### src/rtl/dmem_arb_pkg.sv
// Shared types for the data-memory arbiter: FSM state encoding and port ids.
package dmem_arb_pkg;

  typedef enum logic [1:0] {
    IDLE  = 2'd0,
    ISSUE = 2'd1,
    RESP  = 2'd2
  } arb_state_t;

  localparam logic PORT_CORE   = 1'b0;
  localparam logic PORT_LOADER = 1'b1;

endpackage

### src/rtl/rr_arb2.sv
// Two-request round-robin pick: a lone request wins; on a tie the port not
// granted last time wins.
module rr_arb2
  import dmem_arb_pkg::*;
(
  input  logic [1:0] req,
  input  logic       last_gnt,
  output logic [1:0] gnt_onehot,
  output logic       any
);

  always_comb begin
    gnt_onehot = req;
    if (req == 2'b11) begin
      gnt_onehot = 2'b00;
      if (last_gnt == PORT_LOADER) gnt_onehot[PORT_CORE]   = 1'b1;
      else                         gnt_onehot[PORT_LOADER] = 1'b1;
    end
  end

  assign any = |req;

endmodule

### src/rtl/dmem_arbiter.sv
// Shares the single-ported data memory between the core LSU and the loader.
// Optional address range check: define DMEM_ARB_ADDR_CHECK_EN (adds err port).
module dmem_arbiter
  import dmem_arb_pkg::*;
#(
  parameter int DATA_W = 32,
  parameter int ADDR_W = 32,
  parameter int DEPTH  = 128
) (
  input  logic              clk,
  input  logic              rst_n,
  input  logic              req0,
  input  logic              req1,
  input  logic              we0,
  input  logic              we1,
  input  logic [ADDR_W-1:0] addr0,
  input  logic [ADDR_W-1:0] addr1,
  input  logic [DATA_W-1:0] wdata0,
  input  logic [DATA_W-1:0] wdata1,
  output logic              gnt0,
  output logic              gnt1,
  output logic              rvalid0,
  output logic              rvalid1,
  output logic [DATA_W-1:0] rdata,
`ifdef DMEM_ARB_ADDR_CHECK_EN
  output logic              err,
`endif
  output logic [ADDR_W-1:0] mem_A,
  output logic              mem_WE,
  output logic [DATA_W-1:0] mem_WriteData,
  input  logic [DATA_W-1:0] mem_ReadData
);

  arb_state_t        state, state_nxt;
  logic              accept;
  logic              last_gnt;
  logic [1:0]        gnt_onehot;
  logic              any;
  logic              win;
  logic              vld_p1, vld_p2;
  logic              owner_p1;
  logic              we_p1;
  logic [ADDR_W-1:0] addr_p1;
  logic [DATA_W-1:0] wdata_p1;

  rr_arb2 u_rr (
    .req        ({req1, req0}),
    .last_gnt   (last_gnt),
    .gnt_onehot (gnt_onehot),
    .any        (any)
  );

  assign win = gnt_onehot[PORT_LOADER];

  always_comb begin
    state_nxt = state;
    accept    = 1'b0;
    case (state)
      IDLE: begin
        if (any) begin
          state_nxt = ISSUE;
          accept    = 1'b1;
        end
      end
      ISSUE: state_nxt = RESP;
      RESP: begin
        if (any) begin
          state_nxt = ISSUE;
          accept    = 1'b1;
        end else begin
          state_nxt = IDLE;
        end
      end
      default: state_nxt = IDLE;
    endcase
  end

  // Stage p1: accepted request latched, memory driven during ISSUE
  always_ff @(posedge clk or negedge rst_n) begin
    if (!rst_n) begin
      state    <= IDLE;
      last_gnt <= PORT_LOADER;
      owner_p1 <= PORT_CORE;
      we_p1    <= 1'b0;
      addr_p1  <= '0;
      wdata_p1 <= '0;
    end else begin
      state <= state_nxt;
      if (accept) begin
        last_gnt <= win;
        owner_p1 <= win;
        we_p1    <= gnt_onehot[PORT_CORE] ? we0    : we1;
        addr_p1  <= gnt_onehot[PORT_CORE] ? addr0  : addr1;
        wdata_p1 <= gnt_onehot[PORT_CORE] ? wdata0 : wdata1;
      end
    end
  end

  assign vld_p1        = (state == ISSUE);
  assign mem_A         = addr_p1;
  assign mem_WriteData = wdata_p1;
  assign gnt0          = vld_p1 && (owner_p1 == PORT_CORE);
  assign gnt1          = vld_p1 && (owner_p1 == PORT_LOADER);

  // Stage p2: registered memory read is valid, response routed to owner
  assign vld_p2  = (state == RESP);
  assign rvalid0 = vld_p2 && (owner_p1 == PORT_CORE);
  assign rvalid1 = vld_p2 && (owner_p1 == PORT_LOADER);

`ifdef DMEM_ARB_ADDR_CHECK_EN
  function automatic logic addr_oob(input logic [ADDR_W-1:0] a);
    return 64'(a) >= 64'(DEPTH);
  endfunction

  logic oob_p1;
  assign oob_p1 = addr_oob(addr_p1);
  assign mem_WE = vld_p1 && we_p1 && !oob_p1;
  assign err    = vld_p2 && oob_p1;
  assign rdata  = (vld_p2 && oob_p1) ? '0 : mem_ReadData;
`else
  assign mem_WE = vld_p1 && we_p1;
  assign rdata  = mem_ReadData;

  // DEPTH only feeds the range check; this keeps it referenced without it.
  if (DEPTH < 1) begin : g_depth_invalid
  end
`endif

endmodule

### config.mk
export PLATFORM = asap7
export DESIGN_NAME = dmem_arbiter
export DESIGN_NICKNAME = d
export VERILOG_FILES = /design/src/rtl/dmem_arb_pkg.sv /design/src/rtl/rr_arb2.sv /design/src/rtl/dmem_arbiter.sv
export SDC_FILE = /design/constraint.sdc
export NUM_CORES = 1
export LEC_CHECK = 0
export BUFFER_PORTS_ARGS = -buffer_cell BUFx4_ASAP7_75t_R
export CAP_MARGIN = 40
export CORE_ASPECT_RATIO = 1.1
export CORE_MARGIN = 1.5
export CORE_UTILIZATION = 46
export CORNER = WC
export DETAILED_ROUTE_END_ITERATION = 8
export GPL_TIMING_DRIVEN = 0
export PLACE_DENSITY = 0.78
export RECOVER_POWER = 50
export SKIP_CTS_REPAIR_TIMING = 1
export SLEW_MARGIN = 20
export SYNTH_ARGS = -nofsm -noshare
export SYNTH_HDL_FRONTEND = slang
export SYNTH_HIERARCHICAL = 1
export SYNTH_MINIMUM_KEEP_SIZE = 0
export SYNTH_SLANG_ARGS = --single-unit
### constraint.sdc
# times in ps, capacitances in fF
create_clock -name clk -period 452 [get_ports clk]
set_input_delay 45.2 -clock clk [delete_from_list [all_inputs] [get_ports clk]]
set_output_delay 45.2 -clock clk [all_outputs]
set_load 2 [all_outputs]
Yosys cells after proc, flatten, opt, wreduce, memory -nomap -nowiden
Cells that the tools add are included.
{"block": "word_totals", "inputBits": 166, "word_cells": 30, "out_inout_bits": 101, "register_bits": 69}
{"block": "op_classes", "reduce_logical": 8, "n_mux": 11, "n_bitwise": 1, "eq_ne": 4}
{"op": "2-to-1 mux 32 bit", "n": 2}
{"op": "2-to-1 mux 1 bit", "n": 6}
{"op": "case mux 2 bit (3 select lines)", "n": 1}
{"op": "logical AND 1 bit", "n": 5}
{"op": "equality test 2 bit, second input constant", "n": 2}
{"op": "2-to-1 mux 2 bit", "n": 2}
{"op": "OR reduction 2 bit", "n": 2}
{"op": "equality test 2 x 1 -> 1 bit, second input constant", "n": 1}
{"op": "zero test 2 bit", "n": 1}
{"op": "!= test 2 bit, second input constant", "n": 1}
{"op": "NOT 1 bit", "n": 1}

Logic depth before layout (Yosys ltp)
Gate-level depths: netlist of the first run.
{"block": "depth", "depth_word": 3, "mapped_depth": 7}

Cells and area by module
Netlist of the first run, hierarchy kept.
{"mod": "dmem_arbiter", "cells_each": 470, "seq_area_each_um2": 26.157, "instances": 1, "area_per_inst_um2": 58.466}
{"mod": "rr_arb2", "cells_each": 4, "seq_area_each_um2": 0.000, "instances": 1, "area_per_inst_um2": 0.394}

Least setup slack after synthesis of the first run
OpenSTA, ideal clock, no wires.
{"block": "synth_timing", "path_kind": "reg-to-reg", "from": "reg last_gnt", "to": "reg addr_p1[0], in the netlist mem_A[0]", "stages_incl_launch_ff": 8, "t_arrival_ps": 341.8, "setup_ps": 37.8, "t_required_ps": 414.2, "path_buffers": 2, "setup_slack_ps": 72.4, "cell_sequence": "DFFASRHQNx1 INVx1 OA21x2 BUFx3 BUFx2 NAND2x1 OA211x2 AOI21x1"}
{"block": "synth_between", "elab_chain_len": 3}
{"element": "start: declaration", "line": "dmem_arbiter.sv:36", "text": "logic last_gnt;"}
{"element": "start signal: assignment", "line": "dmem_arbiter.sv:90", "text": "last_gnt <= win;"}
{"element": "2-to-1 mux 1 bit", "line": "rr_arb2.sv:16", "text": "if (last_gnt == PORT_LOADER) gnt_onehot[PORT_CORE] = 1'b1;"}
{"element": "2-to-1 mux 2 bit", "line": "rr_arb2.sv:14", "text": "if (req == 2'b11) begin"}
{"element": "net gnt_onehot[0]", "line": "dmem_arbiter.sv:37", "text": "logic [1:0] gnt_onehot;"}
{"element": "2-to-1 mux 32 bit", "line": "dmem_arbiter.sv:93", "text": "addr_p1 <= gnt_onehot[PORT_CORE] ? addr0 : addr1;"}
{"element": "end signal: assignment", "line": "dmem_arbiter.sv:93"}
{"element": "end: declaration", "line": "dmem_arbiter.sv:43", "text": "logic [ADDR_W-1:0] addr_p1;"}
The timed path passes the listed nets, and every way through them passes these cells.
A chain may end at the register's enable or synchronous reset.

Worst setup path after layout of the first run
{"block": "layout_timing", "from": "reg last_gnt", "to": "reg wdata_p1[12], in the netlist mem_WriteData[12]"}
{"block": "layout_between", "elab_chain_len": 3}
{"element": "2-to-1 mux 1 bit", "line": "rr_arb2.sv:16"}
{"element": "2-to-1 mux 2 bit", "line": "rr_arb2.sv:14"}
{"element": "net gnt_onehot[0]", "line": "dmem_arbiter.sv:37"}
{"element": "2-to-1 mux 32 bit", "line": "dmem_arbiter.sv:94", "text": "wdata_p1 <= gnt_onehot[PORT_CORE] ? wdata0 : wdata1;"}
{"element": "end signal: assignment", "line": "dmem_arbiter.sv:94"}
{"element": "end: declaration", "line": "dmem_arbiter.sv:44", "text": "logic [DATA_W-1:0] wdata_p1;"}
The timed path passes the listed nets, and every way through them passes these cells.

==> results of run 1 <==
cells in the final DEF, fill, tap and decap left out, drive strengths merged:
| cell type | n |
|---|---|
| AOI21 | 66 |
| OA211 | 65 |
| OR2 | 1 |
| AO21 | 2 |
| NAND2 | 67 |
| NOR2 | 1 |
| BUF | 310 |
| TIEHI | 69 |
| AND3 | 5 |
| DFFASRHQN | 69 |
| INV | 140 |
| OA21 | 1 |
worst max-delay path: stages, from the launching register on:
cell         delay (ps)
DFFASRHQNx1          91
INVx1                31
OA21x2               46
BUFx3                44
BUFx2                68
NAND2x1              22
OA211x2              59
AOI21x1              21
synth_stat cells, drive strengths merged:
| library cell | count | share of area |
|---|---|---|
| NOR2 | 1 | 0.0015 |
| AOI21 | 66 | 0.13 |
| OR2 | 1 | 0.0020 |
| AND3 | 5 | 0.0074 |
| INV | 136 | 0.10 |
| NAND2 | 67 | 0.10 |
| TIEHI | 1 | 0.00074 |
| OA21 | 1 | 0.0017 |
| BUF | 60 | 0.078 |
| DFFASRHQN | 69 | 0.44 |
| OA211 | 65 | 0.13 |
| AO21 | 2 | 0.0030 |
final timing paths:
kind	start	slack, ps	cells after the start	end
hold / removal	rst_n	4	3	mem_WriteData[23]$_DFFE_PN0P_
hold reg to reg	mem_WriteData[18]$_DFFE_PN0P_	82	1	mem_WriteData[18]$_DFFE_PN0P_
setup / recovery	last_gnt$_DFFE_PN1P_	36	7	mem_WriteData[12]$_DFFE_PN0P_
max in group asynchronous	rst_n	302	3	last_gnt$_DFFE_PN1P_
setup reg to reg	last_gnt$_DFFE_PN1P_	36	7	mem_WriteData[12]$_DFFE_PN0P_
min in group clk	addr1[24]	19	4	mem_A[24]$_DFFE_PN0P_
kinds of logic after synthesis:
group	count (synthesis)	synth area share
DFF	69	0.444
and+or+nand+nor	74	0.111
AOI/OAI and AO/OA	134	0.264
buffers and inverters	196	0.179
other	1	0.000743
per-stage QoR:
stage          area, um2  utilization  hold WS (ps)  cells  power [mW]
3_5_place_dp        88.2        0.707          83.7    862       0.412
6_report            90.2        0.723          4.42    882       0.503
4_1_cts             90.0        0.721          5.38    878       0.508
2_1_floorplan       61.8            -          2.36    542       0.307
5_1_grt             90.2        0.723        -0.366    882       0.523
3_3_place_gp        88.2        0.707          82.9    862       0.409
state kept, by name, summed over array words and instances, names as in the netlist:
register / count
we_p1: 1
state: 2
last_gnt: 1
mem_WriteData: 32
mem_A: 32
owner_p1: 1
area by class of cell:
cell class	instances	area, um2
Tap cell	86	2.51
Fill cell	684	34.6
Tie cell	69	3.02
Sequential cell	69	26.2
Multi-Input combinational cell	208	22.1
Timing Repair Buffer	238	24.2
Clock buffer	12	1.37
Inverter	136	5.98
Buffer	60	4.56
Clock inverter	4	0.365
power by group through the flow:
| stage | clock [mW] | combinational (mW) | sequential (mW) |
|---|---|---|---|
| 3_3_place_gp | 0 | 0.213 | 0.196 |
| 6_report | 0.0971 | 0.213 | 0.193 |
| 3_5_place_dp | 0 | 0.215 | 0.197 |
| 5_1_grt | 0.104 | 0.224 | 0.195 |
| 4_1_cts | 0.0988 | 0.215 | 0.194 |
| 2_1_floorplan | 0 | 0.113 | 0.194 |
routing by layer:
| metal | up-vias | part of all wire | global-route usage |
|---|---|---|---|
| M7 | - | 0 | 0 |
| M6 | 0 | 0 | 0 |
| M5 | 0 | 0.091 | 0.0558 |
| M4 | 159 | 0.12 | 0.0443 |
| M3 | 430 | 0.48 | 0.193 |
| M2 | 2594 | 0.31 | 0.184 |
| M1 | 1997 | - | - |
==> summary.txt, run 1 <==
Floorplanning
  • # IOs: 267
  • Die W: 13.8 um
  • Core area: 125 um2
  • Initial Utilization: 0.472
  • Row count: 43
  • Chip height: 14.9 um
  • DIE AREA: 205 um2

Final layout
  • Ratio of cells with drive above 1 in the final layout: 0.481
  • Nets: 957
  • Synth-to-Final Area Change: 53.2%
  • # diodes: 0

Synthesis
  • Synth Instances: 474
  • Sequential-to-total area share from yosys stat: 0.444
  • Synth warn: 33
  • Distinct cells, synth: 17
  • Post-Syn Area per Cell: 0.124 um2
  • Register bit total from synthesis: 69
  • Mapped Area: 58.9 um2

Timing
  • Final period util: 0.920
  • Setup TNS: 0 ps
  • Normalized max-slew margin: 0.335
  • Number of failing hold endpoints at the final stage: 0
  • Fin crit period: 416 ps
  • Clock skew: 5.05 ps
  • Max Fclk: 2400 MHz
  • Max Slew Vio Count: 0
  • Unrepaired setup endpoints after global routing: false
  • Worst-margin pin slew: 213 ps
  • Setup ws final: 36.0 ps
  • Setup violations, final: 0

CTS
  • CTS Sinks: 69
  • Clk slew on worst S/H paths: 34 ps
  • Root Buffer: BUFx4
  • Clock buffer depth: 2
  • Worst-Skew Late Latency: 88 ps
  • # H-tree levels: 3
  • Cts bufs inserted: 9
  • CTS tree: built

Critical path
  • Crit path capture type: register
  • Crit-path max FO: 10
  • Setup crit start kind: register
  • Setup CP Type: register to register
  • WP data arrival: 473 ps
  • Required @ worst endpoint: 509 ps

Routing
  • Wire length on M2: 517 um
  • DRC viols: 0
  • M3 routed WL: 794 um
  • WL per Instance: 1.88 um
  • DR vias/cell: 5.87
  • DR iter-0 viols: 108
  • Total vias in the final route: 5180
  • ANT nets after route: 0
  • First-pass iteration count of the detailed router: 5
  • Final wirelength: 1.66 mm
  • M4 wire length: 194 um

Power
  • Net Sw Frac: 0.338
  • Int Power: 0.332 mW
  • Gate power share: 0.423
  • Peak VDD IR: 4250 uV
  • Flop pwr share: 0.384
  • Power Density: 5580 nW/um2
  • Psw: 0.170 mW
  • Leakage: 915 nW
  • Clock share of power: 0.193

GRT
  • Gr ovfl total: 0
  • First-pass GRT wire length: 2.61 mm
  • Largest net degree at the start of global routing: 70
  • GRT Total Usage: 0.0972
  • Number of global-route vias before repair: 5150

Placement
  • RD Place Congestion: 0.529
  • Dpl ws: 41.5 ps
  • Post-DP HPWL: 1.43 mm
  • Port bufs: 234

Min path
  • Hold Crit Class: input port to async pin

Flow run
  • MaxCap Viol Count: 0

Outcome
  • Outcome: completed
Power figures use the tool's default switching activity.
==> inputs of run 2 (changes only) <==
--- a/config.mk
+++ b/config.mk
@@ -5,15 +5,18 @@
 export SDC_FILE = /design/constraint.sdc
 export NUM_CORES = 1
 export LEC_CHECK = 0
+export ABC_AREA = 1
 export BUFFER_PORTS_ARGS = -buffer_cell BUFx4_ASAP7_75t_R
 export CAP_MARGIN = 40
+export CELL_PAD_IN_SITES_DETAIL_PLACEMENT = 1
+export CELL_PAD_IN_SITES_GLOBAL_PLACEMENT = 2
 export CORE_ASPECT_RATIO = 1.1
 export CORE_MARGIN = 1.5
-export CORE_UTILIZATION = 46
+export CORE_UTILIZATION = 28
 export CORNER = WC
 export DETAILED_ROUTE_END_ITERATION = 8
 export GPL_TIMING_DRIVEN = 0
-export PLACE_DENSITY = 0.78
+export PLACE_DENSITY = 0.79
 export RECOVER_POWER = 50
 export SKIP_CTS_REPAIR_TIMING = 1
 export SLEW_MARGIN = 20
==> summary.txt, run 2 <==
Routing
  • M4 wire length: 222 um (+14%)
  • Final wirelength: 2.23 mm (+35%)
  • DR vias/cell: 5.24 (-11%)
  • WL per Instance: 1.87 um (-0.29%)
  • Wire length on M2: 838 um (+62%)
  • ANT nets after route: 0 (unchanged)
  • DRC viols: 0 (unchanged)
  • Total vias in the final route: 6251 (+21%)
  • Highest Signal Layer: M5
  • DR iter-0 viols: 43 (-60%)
  • First-pass iteration count of the detailed router: 4 (-1)
  • M3 routed WL: 968 um (+22%)

CTS
  • Clk slew on worst S/H paths: 39 ps (+5 ps)
  • Root Buffer: BUFx4
  • # H-tree levels: 3 (unchanged)
  • Cts bufs inserted: 9 (unchanged)
  • CTS Sinks: 69 (unchanged)
  • Worst-Skew Late Latency: 91 ps (+3 ps)
  • CTS tree: built
  • Clock buffer depth: 2 (unchanged)

Timing
  • Fin crit period: 424 ps (+8.38 ps)
  • Setup ws final: 27.6 ps (-8.38 ps)
  • Clock skew: 4.92 ps (-0.134 ps)
  • Normalized max-slew margin: 0.378 (+0.0433)
  • Final period util: 0.939 (+0.0185)
  • Max Fclk: 2360 MHz (-2.0%)
  • Worst-margin pin slew: 199 ps (-13.9 ps)
  • Number of failing hold endpoints at the final stage: 0 (unchanged)
  • Setup violations, final: 0 (unchanged)
  • Max Slew Vio Count: 0 (unchanged)
  • Unrepaired setup endpoints after global routing: false

GRT
  • GRT Total Usage: 0.0722 (-0.0250)
  • First-pass GRT wire length: 3.38 mm (+30%)
  • Largest net degree at the start of global routing: 27 (-61%)
  • Number of global-route vias before repair: 6119 (+19%)
  • Gr ovfl total: 0 (unchanged)

Critical path
  • WP data arrival: 379 ps (-94 ps)
  • Reg-to-reg critical path startpoint: last_gnt$_DFFE_PN1P_
  • R2r setup slk: 47 ps (+11 ps)
  • Worst r2r dst: mem_WriteData[23]$_DFFE_PN0P_
  • CP cell instances: BUFx3, BUFx2, AND3x1, BUFx4
  • Max stage delay cell, worst path: DFFASRHQNx1
  • Setup crit start kind: register
  • Crit-path max FO: 10 (unchanged)
  • Crit path capture type: output port
  • Required @ worst endpoint: 407 ps (-102 ps)
  • Largest stage delay, worst path: 86 ps (-5 ps)
  • Setup CP Type: register to output port
  • Reg2Reg Depth: 9 (+2)

Min path
  • Hold depth: 5
  • Hold Startpoint: addr1[16]
  • Hold Crit Class: input port to register
  • WHS Endpoint: mem_A[16]$_DFFE_PN0P_

Power
  • Peak VDD IR: 1400 uV (-67%)
  • Power Density: 5040 nW/um2 (-9.6%)
  • Gate power share: 0.477 (+0.054)
  • Leakage: 1150 nW (+26%)
  • Psw: 0.213 mW (+25%)
  • Int Power: 0.349 mW (+5.1%)
  • Clock share of power: 0.191 (-0.002)
  • Pwr Total: 0.563 mW (+12%)
  • Net Sw Frac: 0.378 (+0.0399)
  • Flop pwr share: 0.331 (-0.053)

Synthesis
  • Distinct cells, synth: 16 (-1)
  • Ys async rst share: 1.00 (unchanged)
  • Cell taking the most area after synthesis: DFFASRHQNx1
  • Count leader, synth: INVx1
  • Synth top cells by count: 201 x INVx1, 131 x NAND2x1, 69 x DFFASRHQNx1
  • Mapped Area: 74.2 um2 (+26%)
  • Synth Instances: 679 (+43%)
  • Register bit total from synthesis: 69 (unchanged)
  • Top area cells in the synthesized netlist: DFFASRHQNx1 35%, NAND2x1 15%, INVx1 12%
  • Synth warn: 33 (unchanged)
  • Area fraction of the dominant cell type after synthesis: 0.352 (-0.0920)
  • Sequential-to-total area share from yosys stat: 0.352 (-0.0920)
  • Top FF cell, synth: DFFASRHQNx1
  • Post-Syn Area per Cell: 0.109 um2 (-12%)

Final layout
  • Synth-to-Final Area Change: 50.4%
  • Fillers: 1872 (+170%)
  • # diodes: 0 (unchanged)
  • Nets: 1229 (+28%)
  • Ratio of cells with drive above 1 in the final layout: 0.369 (-0.112)
  • Multi-input gate area: 33.6 um2 (+52%)
  • FF/Latch Area: 26.2 um2 (unchanged)
  • Most common cell after layout, fill and taps aside: BUFx4
  • Most frequent cells in the layout: 243 x BUFx4, 200 x INVx1, 131 x NAND2x1, 123 x BUFx2

Floorplanning
  • DIE AREA: 372 um2 (+81%)
  • Initial Utilization: 0.286 (-0.186)
  • Die W: 18.5 um (+34%)
  • Row count: 62 (+44%)
  • Chip height: 20.1 um (+35%)
  • # IOs: 267 (unchanged)
  • Core area: 259 um2 (+110%)

Flow run
  • MaxCap Viol Count: 0 (unchanged)

Outcome
  • Outcome: completed

Placement
  • Dpl ws: 46.4 ps (+4.89 ps)
  • Post-DP HPWL: 1.81 mm (+27%)
  • Port bufs: 234 (unchanged)
  • RD Place Congestion: 0.517 (-2.1%)
## run 2: worst max-delay path by stage
stage / cells past startpoint / startpoint / slack [ps] / to
floorplan: 9 / last_gnt$_DFFE_PN1P_ / 90 / mem_A[0]$_DFFE_PN0P_
global placement: 9 / last_gnt$_DFFE_PN1P_ / 48 / mem_WriteData[23]$_DFFE_PN0P_
detailed placement: 9 / last_gnt$_DFFE_PN1P_ / 46 / mem_WriteData[23]$_DFFE_PN0P_
CTS: 5 / state[0]$_DFFE_PN0P_ / -1 / gnt0
global route: 5 / state[0]$_DFFE_PN0P_ / 7 / gnt0
finish: 4 / state[0]$_DFFE_PN0P_ / 28 / rvalid1
## run 2: cell type report
type / count / area share
Tap cell: 124 / 0.0324
Tie cell: 69 / 0.0270
Timing Repair Buffer: 305 / 0.260
Multi-Input combinational cell: 338 / 0.301
Sequential cell: 69 / 0.234
Clock buffer: 14 / 0.0150
Clock inverter: 2 / 0.00131
Inverter: 203 / 0.0799
Buffer: 68 / 0.0491
## run 2: cells by family after synthesis
family,after synthesis,synth area share
AOI/OAI and AO/OA,134,0.211
buffers and inverters,271,0.194
DFF,69,0.352
other,1,0.000589
and+or+nand+nor,204,0.242
## run 2: through the flow
stage           util  std cells  TNS, ps  instance area, um2  hold slack (ps)
2_1_floorplan      -        747        0                77.2             2.36
3_3_place_gp   0.404       1105        0                 105             82.8
3_5_place_dp   0.406       1107        0                 105             68.4
4_1_cts        0.413       1123    -1.36                 107            -46.6
5_1_grt        0.430       1192        0                 112            0.629
6_report       0.430       1192        0                 112             6.93
## run 2: metal layers
metal | global-route usage | up-vias
M1 | - | 2606
M2 | 0.145 | 3161
M3 | 0.129 | 327
M4 | 0.0403 | 157
M5 | 0.0435 | 0
M6 | 0 | 0
M7 | 0 | -
## run 2: worst max-delay path: cells and delay by family, from the launching register on
kind          cells  cell delay [ps]
buf+inv           3              150
simple gates      1               50
flops             1               86
## run 2: power by group through the flow
stage	Combinational (mW)	Clock (mW)	Sequential [mW]
after global placement	0.265	0	0.190
after detailed placement	0.267	0	0.191
after floorplan	0.158	0	0.188
after global routing	0.287	0.116	0.189
after CTS	0.268	0.111	0.187
final	0.269	0.108	0.187
==> inputs of run 3 (changes only) <==
--- a/config.mk
+++ b/config.mk
@@ -6,7 +6,7 @@
 export NUM_CORES = 1
 export LEC_CHECK = 0
 export ABC_AREA = 1
-export BUFFER_PORTS_ARGS = -buffer_cell BUFx4_ASAP7_75t_R
+export BUFFER_PORTS_ARGS = -buffer_cell BUFx2_ASAP7_75t_R
 export CAP_MARGIN = 40
 export CELL_PAD_IN_SITES_DETAIL_PLACEMENT = 1
 export CELL_PAD_IN_SITES_GLOBAL_PLACEMENT = 2
@@ -15,6 +15,7 @@
 export CORE_UTILIZATION = 28
 export CORNER = WC
 export DETAILED_ROUTE_END_ITERATION = 8
+export GPL_ROUTABILITY_DRIVEN = 0
 export GPL_TIMING_DRIVEN = 0
 export PLACE_DENSITY = 0.79
 export RECOVER_POWER = 50
==> summary.txt, run 3 (synthesis gave the netlist of run 2 again) <==
Outcome
  • Outcome: completed

Final layout
  • FF/Latch Area: 26.2 um2 (unchanged)
  • Nets: 1314 (+6.9%)
  • # diodes: 0 (unchanged)
  • Fillers: 1955 (+4.4%)
  • Multi-input gate area: 33.6 um2 (unchanged)
  • Synth-to-Final Area Change: 49.4%
  • Most common cell after layout, fill and taps aside: BUFx2
  • Ratio of cells with drive above 1 in the final layout: 0.415 (+0.0457)
  • Most frequent cells in the layout: 441 x BUFx2, 201 x INVx1, 131 x NAND2x1, 69 x DFFASRHQNx1, 69 x TIEHIx1

Critical path
  • Reg2Reg Depth: 10 (+1)
  • Crit path capture type: register
  • Worst r2r dst: mem_WriteData[27]$_DFFE_PN0P_
  • WP data arrival: 497 ps (+117 ps)
  • Reg-to-reg critical path startpoint: last_gnt$_DFFE_PN1P_
  • Required @ worst endpoint: 517 ps (+110 ps)
  • R2r setup slk: 20 ps (-27 ps)
  • Crit-path max FO: 10 (unchanged)
  • Setup crit start kind: register
  • Setup CP Type: register to register

Floorplanning
  • # IOs: 267 (unchanged)
  • Chip height: 20.1 um (unchanged)
  • DIE AREA: 372 um2 (unchanged)
  • Core area: 259 um2 (unchanged)
  • Initial Utilization: 0.286 (unchanged)
  • Row count: 62 (unchanged)
  • Die W: 18.5 um (unchanged)

Routing
  • DR vias/cell: 5.25 (about the same)
  • Total vias in the final route: 6698 (+7.2%)
  • DR iter-0 viols: 113 (+160%)
  • WL per Instance: 1.81 um (-3.5%)
  • Wire length on M2: 850 um (+1.4%)
  • M3 routed WL: 1.05 mm (+8.2%)
  • M4 wire length: 221 um (-0.45%)
  • Final wirelength: 2.31 mm (+3.4%)
  • ANT nets after route: 0 (unchanged)
  • First-pass iteration count of the detailed router: 4 (unchanged)
  • DRC viols: 0 (unchanged)

Power
  • Leakage: 1050 nW (-8.5%)
  • Peak VDD IR: 1450 uV (+4.1%)
  • Power Density: 4980 nW/um2 (-1.3%)
  • Pwr Total: 0.552 mW (-2.1%)

Min path
  • Hold depth: 5 (unchanged)
  • Hold Crit Class: input port to register
  • Hold Startpoint: wdata1[25]
  • WHS Endpoint: mem_WriteData[25]$_DFFE_PN0P_

Timing
  • Fin crit period: 432 ps (+7.32 ps)
  • Worst-margin pin slew: 207 ps (+7.53 ps)
  • Final period util: 0.955 (+0.0162)
  • Unrepaired setup endpoints after global routing: false
  • Clock skew: 4.89 ps (-0.0306 ps)
  • Number of failing hold endpoints at the final stage: 0 (unchanged)
  • Setup violations, final: 0 (unchanged)
  • Setup TNS: 0 ps (unchanged)
  • Normalized max-slew margin: 0.355 (-0.0235)
  • Max Slew Vio Count: 0 (unchanged)
  • Max Fclk: 2320 MHz (-1.7%)

CTS
  • CTS Sinks: 69 (unchanged)
  • Clock buffer depth: 2 (unchanged)
  • Cts bufs inserted: 9 (unchanged)
  • Worst-Skew Late Latency: 91 ps (about the same)
  • Clk slew on worst S/H paths: 33 ps (-5 ps)
  • # H-tree levels: 3 (unchanged)
  • Root Buffer: BUFx4
  • CTS tree: built

GRT
  • Gr ovfl total: 0 (unchanged)
  • First-pass GRT wire length: 3.32 mm (-1.8%)
  • Number of global-route vias before repair: 6173 (+0.88%)
  • Largest net degree at the start of global routing: 28 (+3.7%)
  • GRT Total Usage: 0.0706 (-0.00156)

Placement
  • Port bufs: 234 (unchanged)
  • Post-DP HPWL: 1.78 mm (-1.5%)

Flow run
  • MaxCap Viol Count: 0 (unchanged)
==> run 3: changes by cell type in the layout (fill, tap and decap cells not counted), sizes merged <==
cell	previous run	this run
INV	205	206
BUF	387	471
==> run 3: critical path, stage by stage, from the launching register on <==
cell,delay (ps)
DFFASRHQNx1,104
INVx1,32
INVx1,20
AOI21x1,18
INVx1,24
BUFx3,48
BUFx3,55
NAND2x1,31
NAND2x1,18
OAI21x1,20
BUFx2,29
==> run 3: how the worst max path moves through the flow <==
stage,slack (ps),endpoint,from
CTS,16,gnt0,state[0]$_DFFE_PN0P_
finish,20,mem_WriteData[27]$_DFFE_PN0P_,last_gnt$_DFFE_PN1P_
detailed placement,46,mem_WriteData[28]$_DFFE_PN0P_,last_gnt$_DFFE_PN1P_
global route,2,mem_A[3]$_DFFE_PN0P_,last_gnt$_DFFE_PN1P_
global placement,48,mem_WriteData[25]$_DFFE_PN0P_,last_gnt$_DFFE_PN1P_
floorplan,90,mem_A[0]$_DFFE_PN0P_,last_gnt$_DFFE_PN1P_
==> run 3: final cells by class <==
cell class | instances | share of cell area
tie cells | 69 | 0.0272
clock buffers | 13 | 0.0130
well taps | 124 | 0.0326
flip-flops and latches | 69 | 0.236
multi-input cells | 338 | 0.303
inverters | 203 | 0.0804
plain buffers | 68 | 0.0492
clock inverters | 3 | 0.00197
repair buffers | 390 | 0.257
==> run 3: power by group <==
part           switching [mW]  total, mW  leakage, nW  internal [mW]
logic                   0.143      0.265          860          0.121
registers              0.0236      0.187          165          0.163
clock network          0.0536      0.100         27.5         0.0465
total                   0.220      0.552         1050          0.330
==> run 3: stage by stage <==
step,hold WS (ps),std cells,utilization,instance area (um2),setup slack [ps]
6_report,0.837,1277,0.427,111,20.3
5_1_grt,0.588,1277,0.427,111,1.87
4_1_cts,-47.2,1123,0.386,100,16.1
2_1_floorplan,2.36,747,-,77.2,90.2
3_5_place_dp,66.5,1107,0.380,98.5,46.1
3_3_place_gp,82.7,1105,0.377,97.9,47.8
==> run 3: layer usage <==
layer,share of wire,track usage
M3,0.45,0.124
M5,0.082,0.0417
M2,0.37,0.143
M6,0,0
M4,0.096,0.0424
M7,0,0
